<file path="src/rtl/divide_dequantize_if.sv">
// Handshake and lane bus for divide_dequantize: one beat of NPARALLEL dividends
// plus a shared divisor in, NPARALLEL saturated quotients out.
interface divide_dequantize_if #(
    parameter int NBITS     = 16,
    parameter int NPARALLEL = 4
);
    logic                    in_valid;
    logic                    in_ready;
    logic signed [NBITS-1:0] ina [0:NPARALLEL-1];
    logic signed [NBITS-1:0] inb;
    logic                    out_valid;
    logic                    out_ready;
    logic signed [NBITS-1:0] vout [0:NPARALLEL-1];
    logic                    div_zero;

    modport master (
        output in_valid, ina, inb, out_ready,
        input  in_ready, out_valid, vout, div_zero
    );

    modport slave (
        input  in_valid, ina, inb, out_ready,
        output in_ready, out_valid, vout, div_zero
    );
endinterface

</file>
<file path="src/rtl/divide_dequantize.sv">
// Lane-parallel restoring divider: vout[p] = (ina[p] << NBITS) / inb, saturated.
// Optional macro DEQUANT_ROUND_NEAREST_EN selects round-half-away-from-zero.
module divide_dequantize #(
    parameter int NBITS     = 16,
    parameter int NPARALLEL = 4
) (
    input logic                clk,
    input logic                rst,
    divide_dequantize_if.slave bus
);
    localparam int CW = $clog2(2*NBITS);
    localparam logic signed [NBITS-1:0] MAX_POS = {1'b0, {(NBITS-1){1'b1}}};
    localparam logic signed [NBITS-1:0] MIN_NEG = {1'b1, {(NBITS-1){1'b0}}};
    localparam logic [2*NBITS:0] LIM_POS = {{(NBITS+1){1'b0}}, 1'b0, {(NBITS-1){1'b1}}};
    localparam logic [2*NBITS:0] LIM_NEG = {{(NBITS+1){1'b0}}, 1'b1, {(NBITS-1){1'b0}}};

    typedef enum logic [2:0] {IDLE, PREP, DIV, FIX, DONE} state_t;

    state_t                  state;
    logic [CW-1:0]           count;
    logic                    in_ready;
    logic                    out_valid;
    logic                    div_zero;
    logic signed [NBITS-1:0] vout [0:NPARALLEL-1];

    logic signed [NBITS-1:0] a_q [0:NPARALLEL-1];
    logic signed [NBITS-1:0] b_q;
    logic [NBITS-1:0]        dmag;
    logic [2*NBITS-1:0]      dvd  [0:NPARALLEL-1];
    logic [2*NBITS-1:0]      quot [0:NPARALLEL-1];
    logic [NBITS:0]          rem  [0:NPARALLEL-1];
    logic [NPARALLEL-1:0]    qneg;

    logic [NBITS+1:0]        trial [0:NPARALLEL-1];
    logic [NPARALLEL-1:0]    take;
    logic [2*NBITS:0]        mag   [0:NPARALLEL-1];
    logic signed [NBITS-1:0] res   [0:NPARALLEL-1];

    // Unsigned magnitude; -2^(NBITS-1) maps to 2^(NBITS-1) without overflow.
    function automatic logic [NBITS-1:0] abs_mag(input logic signed [NBITS-1:0] v);
        logic [NBITS-1:0] u;
        u = v;
        return u[NBITS-1] ? (~u + 1'b1) : u;
    endfunction

    function automatic logic signed [NBITS-1:0] saturate(input logic [2*NBITS:0] m,
                                                         input logic neg);
        logic [NBITS-1:0] lo;
        lo = m[NBITS-1:0];
        if (!neg)
            return (m > LIM_POS) ? MAX_POS : lo;
        else
            return (m > LIM_NEG) ? MIN_NEG : (~lo + 1'b1);
    endfunction

    function automatic logic signed [NBITS-1:0] zero_div(input logic signed [NBITS-1:0] a);
        if (a == '0)
            return '0;
        return a[NBITS-1] ? MIN_NEG : MAX_POS;
    endfunction

    always_comb begin
        for (int p = 0; p < NPARALLEL; p++) begin
            trial[p] = {rem[p], dvd[p][2*NBITS-1]};
            take[p]  = (trial[p] >= {2'b00, dmag});
`ifdef DEQUANT_ROUND_NEAREST_EN
            mag[p]   = {1'b0, quot[p]} +
                       (2*NBITS+1)'({rem[p], 1'b0} >= {2'b00, dmag});
`else
            mag[p]   = {1'b0, quot[p]};
`endif
            res[p]   = (b_q == '0) ? zero_div(a_q[p]) : saturate(mag[p], qneg[p]);
        end
    end

    // Control, handshake and result registers; reset aborts any in-flight beat.
    always_ff @(posedge clk or posedge rst) begin
        if (rst) begin
            state     <= IDLE;
            count     <= '0;
            in_ready  <= 1'b1;
            out_valid <= 1'b0;
            div_zero  <= 1'b0;
            for (int p = 0; p < NPARALLEL; p++) vout[p] <= '0;
        end else begin
            case (state)
                IDLE: if (bus.in_valid) begin
                    in_ready <= 1'b0;
                    state    <= PREP;
                end
                PREP: begin
                    count <= CW'(2*NBITS-1);
                    state <= DIV;
                end
                DIV: begin
                    if (count == '0) state <= FIX;
                    else             count <= count - 1'b1;
                end
                FIX: begin
                    for (int p = 0; p < NPARALLEL; p++) vout[p] <= res[p];
                    div_zero  <= (b_q == '0);
                    out_valid <= 1'b1;
                    state     <= DONE;
                end
                DONE: if (bus.out_ready) begin
                    out_valid <= 1'b0;
                    in_ready  <= 1'b1;
                    state     <= IDLE;
                end
                default: state <= IDLE;
            endcase
        end
    end

    // Divider datapath: operand capture, magnitude prep, one quotient bit per cycle.
    always_ff @(posedge clk) begin
        if (state == IDLE && bus.in_valid) begin
            a_q <= bus.ina;
            b_q <= bus.inb;
        end
        if (state == PREP) begin
            dmag <= abs_mag(b_q);
            for (int p = 0; p < NPARALLEL; p++) begin
                dvd[p]  <= {abs_mag(a_q[p]), {NBITS{1'b0}}};
                rem[p]  <= '0;
                quot[p] <= '0;
                qneg[p] <= a_q[p][NBITS-1] ^ b_q[NBITS-1];
            end
        end
        if (state == DIV) begin
            for (int p = 0; p < NPARALLEL; p++) begin
                dvd[p]  <= dvd[p] << 1;
                rem[p]  <= (NBITS+1)'(take[p] ? (trial[p] - {2'b00, dmag}) : trial[p]);
                quot[p] <= {quot[p][2*NBITS-2:0], take[p]};
            end
        end
    end

    assign bus.in_ready  = in_ready;
    assign bus.out_valid = out_valid;
    assign bus.div_zero  = div_zero;
    assign bus.vout      = vout;
endmodule

</file>
<file path="src/flat_wrapper.sv">
// flat-port wrapper written by rule: the top's interface ports become plain ports
module divide_dequantize_flat 
#(
    parameter int NBITS     = 16,
    parameter int NPARALLEL = 4
)
  (clk, rst, bus_in_valid, bus_ina, bus_inb, bus_out_ready, bus_in_ready, bus_out_valid, bus_vout, bus_div_zero);
  divide_dequantize_if #(.NBITS(NBITS), .NPARALLEL(NPARALLEL)) bus_i ();
  input logic clk;
  input logic rst;
  input wire logic [$bits(bus_i.in_valid)-1:0] bus_in_valid;
  input wire logic [$bits(bus_i.ina)-1:0] bus_ina;
  input wire logic [$bits(bus_i.inb)-1:0] bus_inb;
  input wire logic [$bits(bus_i.out_ready)-1:0] bus_out_ready;
  output wire logic [$bits(bus_i.in_ready)-1:0] bus_in_ready;
  output wire logic [$bits(bus_i.out_valid)-1:0] bus_out_valid;
  output wire logic [$bits(bus_i.vout)-1:0] bus_vout;
  output wire logic [$bits(bus_i.div_zero)-1:0] bus_div_zero;
  assign bus_i.in_valid = bus_in_valid;
  assign bus_i.ina = {>>{bus_ina}};
  assign bus_i.inb = bus_inb;
  assign bus_i.out_ready = bus_out_ready;
  assign bus_in_ready = bus_i.in_ready;
  assign bus_out_valid = bus_i.out_valid;
  assign bus_vout = {>>{bus_i.vout}};
  assign bus_div_zero = bus_i.div_zero;
  divide_dequantize #(.NBITS(NBITS), .NPARALLEL(NPARALLEL)) u_core (.clk(clk), .rst(rst), .bus(bus_i));
endmodule
</file>
<file path="config.mk">
export PLATFORM = ihp-sg13g2
export DESIGN_NAME = divide_dequantize_flat
export DESIGN_NICKNAME = d
export VERILOG_FILES = /design/src/rtl/divide_dequantize_if.sv /design/src/rtl/divide_dequantize.sv /design/src/flat_wrapper.sv
export SDC_FILE = /design/constraint.sdc
export NUM_CORES = 1
export LEC_CHECK = 0
export BUFFER_PORTS_ARGS = -buffer_cell sg13g2_buf_4
export CAP_MARGIN = 10
export CORE_MARGIN = 20
export CORE_UTILIZATION = 47
export CTS_CLUSTER_SIZE = 6
export DETAILED_ROUTE_END_ITERATION = 7
export PLACE_DENSITY = 0.66
export SYNTH_ARGS = -nofsm -noshare
export SYNTH_HDL_FRONTEND = slang
export SYNTH_SLANG_ARGS = --single-unit
</file>
<file path="constraint.sdc">
create_clock -name clk -period 6.05 [get_ports clk]
set_input_delay 0.3025 -clock clk [delete_from_list [all_inputs] [get_ports clk]]
set_output_delay 0.3025 -clock clk [all_outputs]
set_load 0.03 [all_outputs]
</file>
==> results of run 1 <==
## flip-flops by register name (all words and copies together) (netlist names)
| register | count |
|---|---|
| u_core.quot | 128 |
| u_core.rem | 68 |
| u_core.a_q | 64 |
| u_core.bus.vout | 64 |
| u_core.dvd | 64 |
| u_core.b_q | 16 |
| u_core.dmag | 16 |
| u_core.count | 5 |
| u_core.qneg | 4 |
| u_core.state | 3 |
| u_core.bus.div_zero | 1 |
| u_core.bus.in_ready | 1 |
| u_core.bus.out_valid | 1 |
## per-layer routing
| layer | wire, um | share of wire | up-vias | GRT usage |
|---|---|---|---|---|
| Metal2 | 43760 | 0.53 | 9137 | 0.2170 |
| Metal3 | 36170 | 0.44 | 491 | 0.1419 |
| Metal1 | - | - | 10480 | - |
| Metal4 | 2546 | 0.031 | 0 | 0.0008341 |
| Metal5 | 0 | 0 | - | 0 |
## cell type report
class | count | area (um^2)
fill | 5000 | 40800
sequential | 435 | 21310
timing repair buffer | 372 | 3788
tie | 360 | 2613
multi-input combinational | 1804 | 18920
inverter | 219 | 1198
clock buffer | 98 | 4424
## critical path, stage by stage, from the launching register on
cell and delay (ns):
dfrbpq_1 0.21, buf_1 0.18, inv_1 0.19, a21oi_1 0.17, nand4_1 0.15, a221oi_1 0.36
a221oi_1 0.25, a221oi_1 0.37, nand2_1 0.11, a21oi_1 0.14, buf_1 0.23, buf_1 0.21
nor2_1 0.08, xnor2_1 0.10, o21ai_1 0.10
## synthesized netlist by cell type (8+ instances only)
library cell | number | area (um^2)
buf_4 | 28 | 406.4
and2_1 | 18 | 163.3
a21o_1 | 33 | 419.1
a21oi_1 | 95 | 861.8
dfrbpq_1 | 435 | 21310
o21ai_1 | 266 | 2413
nand3_1 | 71 | 644.1
buf_2 | 59 | 535.2
or2_1 | 44 | 399.2
nand2_1 | 230 | 1669
buf_1 | 255 | 1851
nor2_1 | 126 | 914.5
inv_1 | 216 | 1176
xor2_1 | 49 | 711.2
mux2_1 | 83 | 1506
a22oi_1 | 245 | 2658
xnor2_1 | 129 | 1872
nor3_1 | 44 | 399.2
buf_8 | 10 | 235.9
or3_1 | 9 | 114.3
nor4_1 | 29 | 315.7
or4_1 | 26 | 377.4
nor3_2 | 15 | 244.9
nand4_1 | 25 | 272.2
nand2b_1 | 81 | 734.8
a21oi_2 | 8 | 116.1
a221oi_1 | 53 | 769.3
nor2b_1 | 92 | 834.6
## final timing paths
path,end,slack (ns)
worst min register to register,u_core.dmag[10]$_DFFE_PP_,0.29
worst min-delay path,u_core.a_q[14]$_DFFE_PP_,0.16
worst max-delay path,u_core.rem[1][8]$_SDFFCE_PN0P_,3.08
max in group asynchronous,u_core.bus.vout[56]$_DFFE_PP0P_,4.95
worst max register to register,u_core.rem[1][8]$_SDFFCE_PN0P_,3.08
min in group asynchronous,u_core.bus.vout[31]$_DFFE_PP0P_,0.32
## cells by family (layout without fill, tap and decap cells)
logic type | Yosys count | count (layout) | synth area share
and+or+nand+nor | 843 | 843 | 0.1700
AOI/OAI and AO/OA | 700 | 700 | 0.1623
buffers and inverters | 574 | 689 | 0.09783
DFF | 435 | 435 | 0.4780
xor gates and xnor gates | 178 | 178 | 0.05795
muxes | 83 | 83 | 0.03378
other | 1 | 360 | 0.0001628
## power by group
group / total, uW / internal, uW / switching [uW]
registers: 5980 / 5350 / 631
clock network: 3320 / 2330 / 989
logic: 5400 / 2300 / 3100
## metrics by stage
stage	worst slack [ns]	hold WS, ns	std cells
floorplan	3.998	0.2784	3173
global route	2.750	0.07357	3288
finish	3.082	0.1622	3288
CTS	3.088	0.09917	3288
global placement	3.192	0.2737	3190
detailed placement	3.096	0.2842	3190
==> flow_metrics.py, run 1 <==
metrics = {
    "sta": {
        "drv_fanout": 1,
        "finalSetupTns_ns": 0,
        "slew_headroom": 0.7894,
        "max_freq_mhz": 336.9,
        "final.min_clock_period_ns": 2.968,
        "setup_viol": 0,
        "drv_slew": 0,
        "rsz0062_at_grt": "no",
        "tightest_slew_ns": 0.5281,
        "hold_viol": 0,
        "finalCritPeriodShare": 0.4906,
        "fin_worst_skew_ns": 0.01285,
    },
    "global_routing": {
        "grt_pass1_vias": 20190,
        "grt_max_degree": 17,
        "track_usage": 0.08807,
        "antenna_found_initial": 0,
        "grt-ovfl-total": 0,
        "grt_pass1_wl_mm": 131.3,
    },
    "clocking": {
        "postCtsResizedCells": 0,
        "post-cts-setup-buffers": 0,
        "clkTransAtPathRegs_ns": 0.02,
        "cts_root_buf": "buf_16",
        "cts_tree": "built",
        "clk_path_buf_depth": 3,
        "clock_sinks": 435,
        "ctsHoldBuffers": 0,
        "cts_buffers": 90,
        "clk_latency_ns": 0.33,
        "cts_max_level": 4,
    },
    "yosys": {
        "ys_seq_area_frac": 0.4780,
        "synth_cell_type_count": 38,
        "synth-warning-count": 1,
        "syn_area_per_cell_um2": 15.85,
        "syn-instance-count": 2814,
        "synthesis.area_mm2": 0.04459,
        "synth-main-ff-cell": "dfrbpq_1",
        "ys_ff_latch": 435,
    },
    "min_path": {
        "worstHoldStart": "bus_ina[14]",
        "hold_depth": 2,
        "worstHoldPathType": "in2reg",
    },
    "power": {
        "p_per_area_mw_per_mm2": 281.4,
        "irDropWorstVdd_uv": 8538,
        "p_leak_uw": 2.891,
        "fin_total_pwr_uw": 14700,
    },
    "critical_path": {
        "startpoint": "u_core.dmag[3]$_DFFE_PP_",
        "path_class": "reg2reg",
        "crit_arrival_ns": 3.16,
        "reg2regPathDepth": 14,
        "worstReg2RegStart": "u_core.dmag[3]$_DFFE_PP_",
        "crit_path_end_kind": "flop",
        "path_max_fanout": 8,
        "start_kind": "flop",
        "required_ns": 6.24,
    },
    "routing": {
        "drt_iter0_markers": 1014,
        "drtPass1Iterations": 5,
        "drc_errors": 0,
        "avgViaCountPerCell": 6.114,
        "via_count": 20100,
        "totalWireLength_mm": 82.48,
        "ant_nets": 0,
        "wl_per_cell_um": 25.08,
    },
    "floorplanning": {
        "placementRows": 80,
        "die-width_um": 348.0,
        "start_util": 0.4793,
        "n_tap_cell": 0,
        "die_y_um": 348.0,
        "coreArea_mm2": 0.09304,
        "ios": 151,
        "dieArea_mm2": 0.1211,
    },
    "place": {
        "finalWeightedCongestion": 0.5208,
        "place.detailed.hpwl_mm": 64.28,
        "placed_cell_area_mm2": 0.04782,
        "io_buffers": 150,
    },
    "run": {
        "drv_cap": 0,
    },
    "finish": {
        "design_area_mm2": 0.05225,
        "area_delta_synth_final_pct": 17.16,
        "antenna_cells": 0,
        "final_util": 0.5615,
        "layout_common_cells": "435 x dfrbpq_1, 360 x tiehi, 266 x o21ai_1",
        "final_nets": 3366,
        "drive_gt1_frac": 0.08759,
        "layout_commonest_cell": "dfrbpq_1",
    },
    "status": {
        "failed_checks": "fanout limit",
        "status": "complete, but fails checks",
    },
}
Power figures use the tool's default switching activity.
==> run 2: changes to the inputs <==
PLACE_DENSITY = 0.68   (was 0.66)
clock period = 2.7 ns   (was 6.05 ns; I/O delays follow)
==> run 2 against run 1 <==
Effect of this change: the run still ends with fanout limit unresolved; non-clock buffer count up 113; die area did not move; critical path depth is 2 higher; sequential cell count unchanged; critical path type unchanged; fmax up 18%; worst setup slack lost 2.9 ns; global-route usage increased by 0.24 points; routed wire length up 3.6%; via count rose by 1.3%; clock-buffer cell count unchanged; worst hold slack lost 0.13 ns; design area up 3.2%; largest cell class unchanged.
==> flow_metrics.py, run 2 (synthesis gave the netlist of run 1 again) <==
metrics = {
    "min_path": {
        "worstHoldPathType": "in2reg",
    },
    "routing": {
        "totalWireLength_mm": 85.48,
        "ant_nets": 0,
        "drc_errors": 0,
        "avgViaCountPerCell": 5.989,
        "via_count": 20370,
        "drt_iter0_markers": 1187,
        "wl_per_cell_um": 25.13,
        "drtPass1Iterations": 5,
    },
    "critical_path": {
        "required_ns": 2.89,
        "cpMostUsedCell": "a221oi_1",
        "max_stage_delay_ns": 0.27,
        "crit_arrival_ns": 2.70,
        "crit_path_end_kind": "flop",
        "start_kind": "flop",
        "cp_cell_sequence": "buf_1 -> nor2b_2 -> o21ai_1 -> a221oi_1 -> nor4_1 -> a221oi_1 -> buf_2 -> a221oi_1 -> buf_4 -> nor4_2 -> nor4_1 -> nor3_2 -> buf_1 -> a21oi_1 -> xnor2_1 -> o21ai_1",
        "critPathTopFamily": "simple AND/OR/NAND/NOR gates",
        "critPathBufInv": 4,
        "path_max_fanout": 8,
        "path_class": "reg2reg",
        "critPathSlowestCell": "dfrbpq_1",
    },
    "finish": {
        "instances_no_fill": 3401,
        "largest_register": "u_core.quot",
        "final_nets": 3479,
        "fill_cells": 4830,
        "area_delta_synth_final_pct": 20.86,
        "final_util": 0.5793,
        "reg.largest.list": "u_core.quot (128), u_core.rem (68)",
        "antenna_cells": 0,
        "drive_gt1_frac": 0.09086,
        "largest_register_ffs": 128,
        "layout_common_cells": "435 x dfrbpq_1, 360 x tiehi, 266 x o21ai_1",
        "layout_commonest_cell": "dfrbpq_1",
    },
    "status": {
        "status": "complete, but fails checks",
        "failed_checks": "fanout limit",
    },
    "clocking": {
        "clk_path_buf_depth": 3,
        "clock_sinks": 435,
        "cts_buffers": 90,
        "clk_latency_ns": 0.34,
        "cts_max_level": 4,
        "clkTransAtPathRegs_ns": 0.02,
        "cts_tree": "built",
        "cts_root_buf": "buf_16",
    },
    "place": {
        "finalWeightedCongestion": 0.5170,
        "place.detailed.hpwl_mm": 65.29,
        "io_buffers": 150,
        "place_inst": 3220,
    },
    "sta": {
        "whs_ns": 0.03461,
        "max_freq_mhz": 398.9,
        "final.min_clock_period_ns": 2.507,
        "tightest_slew_ns": 0.4999,
        "slew_headroom": 0.8006,
        "drv_fanout": 1,
        "drv_slew": 0,
        "fin_worst_skew_ns": 0.01578,
        "finalCritPeriodShare": 0.9284,
        "setup_viol": 0,
        "hold_viol": 0,
    },
    "floorplanning": {
        "coreArea_mm2": 0.09304,
        "die-width_um": 348.0,
        "placementRows": 80,
        "dieArea_mm2": 0.1211,
        "ios": 151,
        "start_util": 0.4793,
        "n_tap_cell": 0,
        "die_y_um": 348.0,
    },
    "global_routing": {
        "grt_pass1_vias": 20380,
        "track_usage": 0.09044,
        "grt_max_degree": 17,
        "grt-ovfl-total": 0,
        "grt_pass1_wl_mm": 134.2,
        "antenna_found_initial": 0,
    },
    "power": {
        "irDropWorstVdd_uv": 28220,
        "p_per_area_mw_per_mm2": 620.0,
        "p_leak_uw": 2.834,
    },
    "run": {
        "drv_cap": 0,
    },
}
run 2: changes by cell type in the layout (fill, tap and decap cells not counted), sizes merged:
| cell | change |
|---|---|
| buf | +35 |
| dlygate4sd3 | +78 |
run 2: final timing paths:
kind,from,endpoint,slack [ns],cells after the start
worst max-delay path,u_core.dmag[4]$_DFFE_PP_,u_core.rem[2][1]$_SDFFCE_PN0P_,0.19,16
worst min-delay path,bus_inb[0],u_core.b_q[0]$_DFFE_PP_,0.03,2
worst max register to register,u_core.dmag[4]$_DFFE_PP_,u_core.rem[2][1]$_SDFFCE_PN0P_,0.19,16
worst min register to register,u_core.bus.vout[45]$_DFFE_PP0P_,u_core.bus.vout[45]$_DFFE_PP0P_,0.30,2
max in group asynchronous,rst,u_core.bus.vout[4]$_DFFE_PP0P_,1.91,5
min in group asynchronous,rst,u_core.bus.vout[48]$_DFFE_PP0P_,0.09,2
run 2: stage by stage:
stage / power [uW] / setup WS, ns / setup TNS [ns] / area [um^2]
after floorplan: 23100 / 0.6478 / 0 / 47200
after global placement: 25400 / 0.2649 / 0 / 48140
after detailed placement: 25820 / 0.1423 / 0 / 48140
after CTS: 33430 / 0.1410 / 0 / 53840
after global routing: 35260 / -0.01283 / -0.02770 / 53890
final: 33420 / 0.1934 / 0 / 53890
run 2: cell type report:
class	count	area [um^2]	area share
Tie cell	360	2613	0.04848
Multi-Input combinational cell	1804	18920	0.3511
Inverter	219	1198	0.02222
Timing Repair Buffer	485	5431	0.1008
Clock buffer	98	4424	0.08208
Sequential cell	435	21310	0.3954
run 2: routing by layer:
metal	global-route usage	vias up	wire length, um
Metal5	0	-	29
Metal4	0.001251	11	2580
Metal3	0.1392	462	35730
Metal2	0.2307	9198	47140
Metal1	-	10700	-
run 2: what timing repair did:
action | 4_1_cts | 5_1_grt
setup buffers | 0 | 5
hold buffers | 78 | 0
hold endpoints to repair | 78 | 0
setup endpoints to repair | 0 | 27
gates resized for setup | 0 | 3
run 2: power by group:
| group | total [uW] | internal (uW) | switching, uW |
|---|---|---|---|
| combinational | 12500 | 5470 | 7050 |
| clock | 7450 | 5230 | 2220 |
| sequential | 13400 | 12000 | 1460 |
| total | 33400 | 22700 | 10700 |
==> run 3: changes to the inputs <==
==> constraint.sdc (replaced) <==
create_clock -name clk -period 2.7 [get_ports clk]
set_input_delay 0.54 -clock clk [delete_from_list [all_inputs] [get_ports clk]]
set_output_delay 0.54 -clock clk [all_outputs]
set_load 0.03 [all_outputs]
==> run 3 against run 2 <==
Effect of this change: the flow still finishes with violations (fanout limit); clock-buffer cell count unchanged; power about the same; design area decreased by 2.3%; worst hold slack improved by 0.26 ns; final cell count decreased by 2.1%; die area unchanged; first-iteration DRC count decreased by 5.2%; highest routed layer is now Metal4.
==> flow_metrics.py, run 3 (synthesis gave the netlist of run 1 again) <==
metrics = {
    "floorplanning": {
        "ios": 151,
        "die_y_um": 348.0,
        "die-width_um": 348.0,
        "start_util": 0.4793,
        "coreArea_mm2": 0.09304,
        "dieArea_mm2": 0.1211,
        "n_tap_cell": 0,
        "placementRows": 80,
    },
    "finish": {
        "antenna_cells": 0,
        "largest_register_ffs": 128,
        "layout_common_cells": "435 x dfrbpq_1, 360 x tiehi, 266 x o21ai_1",
        "design_area_mm2": 0.05268,
        "drive_gt1_frac": 0.09375,
        "reg.largest.list": "u_core.quot (128), u_core.rem (68)",
        "area_delta_synth_final_pct": 18.12,
        "layout_commonest_cell": "dfrbpq_1",
        "largest_register": "u_core.quot",
        "final_nets": 3406,
    },
    "sta": {
        "drv_fanout": 1,
        "finalWorstSetupSlack_ns": 0.2087,
        "whs_ns": 0.2945,
        "rsz0062_at_grt": "no",
        "finalCritPeriodShare": 0.9227,
        "tightest_slew_ns": 0.5421,
        "fin_worst_skew_ns": 0.009084,
        "finalSetupTns_ns": 0,
        "drv_slew": 0,
        "hold_viol": 0,
        "final.min_clock_period_ns": 2.491,
        "max_freq_mhz": 401.4,
        "slew_headroom": 0.7838,
        "setup_viol": 0,
    },
    "place": {
        "post-place-ws_ns": 0.1383,
        "placed_cell_area_mm2": 0.04813,
        "io_buffers": 150,
        "finalWeightedCongestion": 0.5252,
        "place.detailed.hpwl_mm": 65.47,
    },
    "power": {
        "p_leak_uw": 2.873,
        "fin_total_pwr_uw": 33400,
        "p_per_area_mw_per_mm2": 634.1,
        "irDropWorstVdd_uv": 15100,
    },
    "global_routing": {
        "grt_max_degree": 17,
        "grtUsagemetal2": 0.2257,
        "grt.busiest_layer": "Metal2",
        "grt_util_metal4": 0.001147,
        "track_usage": 0.08945,
        "antenna_found_initial": 0,
        "grt_pass1_wl_mm": 132.4,
        "metal3_usage": 0.1396,
        "grt_pass1_vias": 20220,
        "grt-ovfl-total": 0,
    },
    "clocking": {
        "cts_max_level": 4,
        "cts_buffers": 90,
        "cts_tree": "built",
        "clk_latency_ns": 0.33,
        "clock_sinks": 435,
        "clkTransAtPathRegs_ns": 0.02,
        "ctsHoldBuffers": 0,
        "clk_path_buf_depth": 3,
        "cts_root_buf": "buf_16",
    },
    "critical_path": {
        "worstReg2RegStart": "u_core.dmag[4]$_DFFE_PP_",
        "start_kind": "flop",
        "critPathSlowestCell": "a221oi_1",
        "required_ns": 2.89,
        "path_max_fanout": 8,
        "timing.rr.end": "u_core.rem[2][13]$_SDFFCE_PN0P_",
        "max_stage_delay_ns": 0.29,
        "cp_cell_sequence": "xnor2_1 -> nand4_1 -> or4_1 -> o21ai_1 -> o21ai_1 -> buf_2 -> a221oi_1 -> nor4_2 -> nor4_1 -> nor3_2 -> buf_2 -> buf_1 -> a22oi_1 -> nand4_1",
        "reg2reg_slack_ns": 0.21,
        "crit_arrival_ns": 2.68,
        "reg2regPathDepth": 14,
        "path_class": "reg2reg",
        "crit_path_end_kind": "flop",
    },
    "min_path": {
        "worstHoldStart": "u_core.bus.div_zero$_DFFE_PP0P_",
        "hold_depth": 2,
        "worstHoldPathType": "reg2reg",
        "whs_endpoint": "u_core.bus.div_zero$_DFFE_PP0P_",
    },
    "routing": {
        "drc_errors": 0,
        "ant_nets": 0,
        "drt_iter0_markers": 1125,
        "avgViaCountPerCell": 6.077,
        "via_count": 20230,
        "wl_per_cell_um": 25.26,
        "drtPass1Iterations": 6,
        "totalWireLength_mm": 84.06,
    },
    "status": {
        "status": "complete, but fails checks",
        "failed_checks": "fanout limit",
    },
    "run": {
        "drv_cap": 0,
    },
}
run 3: critical path, delay by kind of cell (launching register included):
kind | cells | cell delay, ns
flip-flops | 1 | 0.28
XOR/XNOR | 1 | 0.16
AND/OR/NAND/NOR | 6 | 0.98
buffers and inverters | 3 | 0.37
AO/OA/AOI/OAI | 4 | 0.57
run 3: timing repair:
action	in CTS	in global routing
resized for setup	0	5
setup buffers	0	13
setup endpoints to repair	0	54
run 3: metrics by stage:
| stage | util | std cells |
|---|---|---|
| after floorplan | - | 3173 |
| after global placement | 0.5172 | 3216 |
| after detailed placement | 0.5173 | 3217 |
| after CTS | 0.5648 | 3315 |
| after global routing | 0.5661 | 3328 |
| final | 0.5661 | 3328 |
run 3: how the worst max path moves through the flow:
stage	endpoint	startpoint	slack [ns]
2_1_floorplan	u_core.bus.div_zero$_DFFE_PP0P_	rst	0.65
3_3_place_gp	u_core.rem[3][6]$_SDFFCE_PN0P_	u_core.dmag[1]$_DFFE_PP_	0.23
3_5_place_dp	u_core.rem[3][6]$_SDFFCE_PN0P_	u_core.dmag[1]$_DFFE_PP_	0.14
4_1_cts	u_core.bus.vout[36]$_DFFE_PP0P_	u_core.b_q[0]$_DFFE_PP_	0.11
5_1_grt	u_core.bus.vout[24]$_DFFE_PP0P_	u_core.b_q[0]$_DFFE_PP_	0.008
6_report	u_core.rem[2][13]$_SDFFCE_PN0P_	u_core.dmag[4]$_DFFE_PP_	0.21
run 3: area by class of cell:
class                   count  area (um^2)
clock buffers              98         4424
fillers                  4938        40370
inverters                 219         1198
multi-input cells        1804        18930
flip-flops and latches    435        21310
tie cells                 360         2613
repair buffers            412         4200
run 3: report_power, final:
part | switching, uW | internal, uW
Clock | 2210 | 5230
Sequential | 1460 | 12000
Combinational | 7070 | 5450
Total | 10700 | 22700
run 3: per-layer routing:
metal	up-vias	wire (um)
Metal5	-	0
Metal4	0	2999
Metal3	511	36020
Metal2	9178	45050
Metal1	10540	-
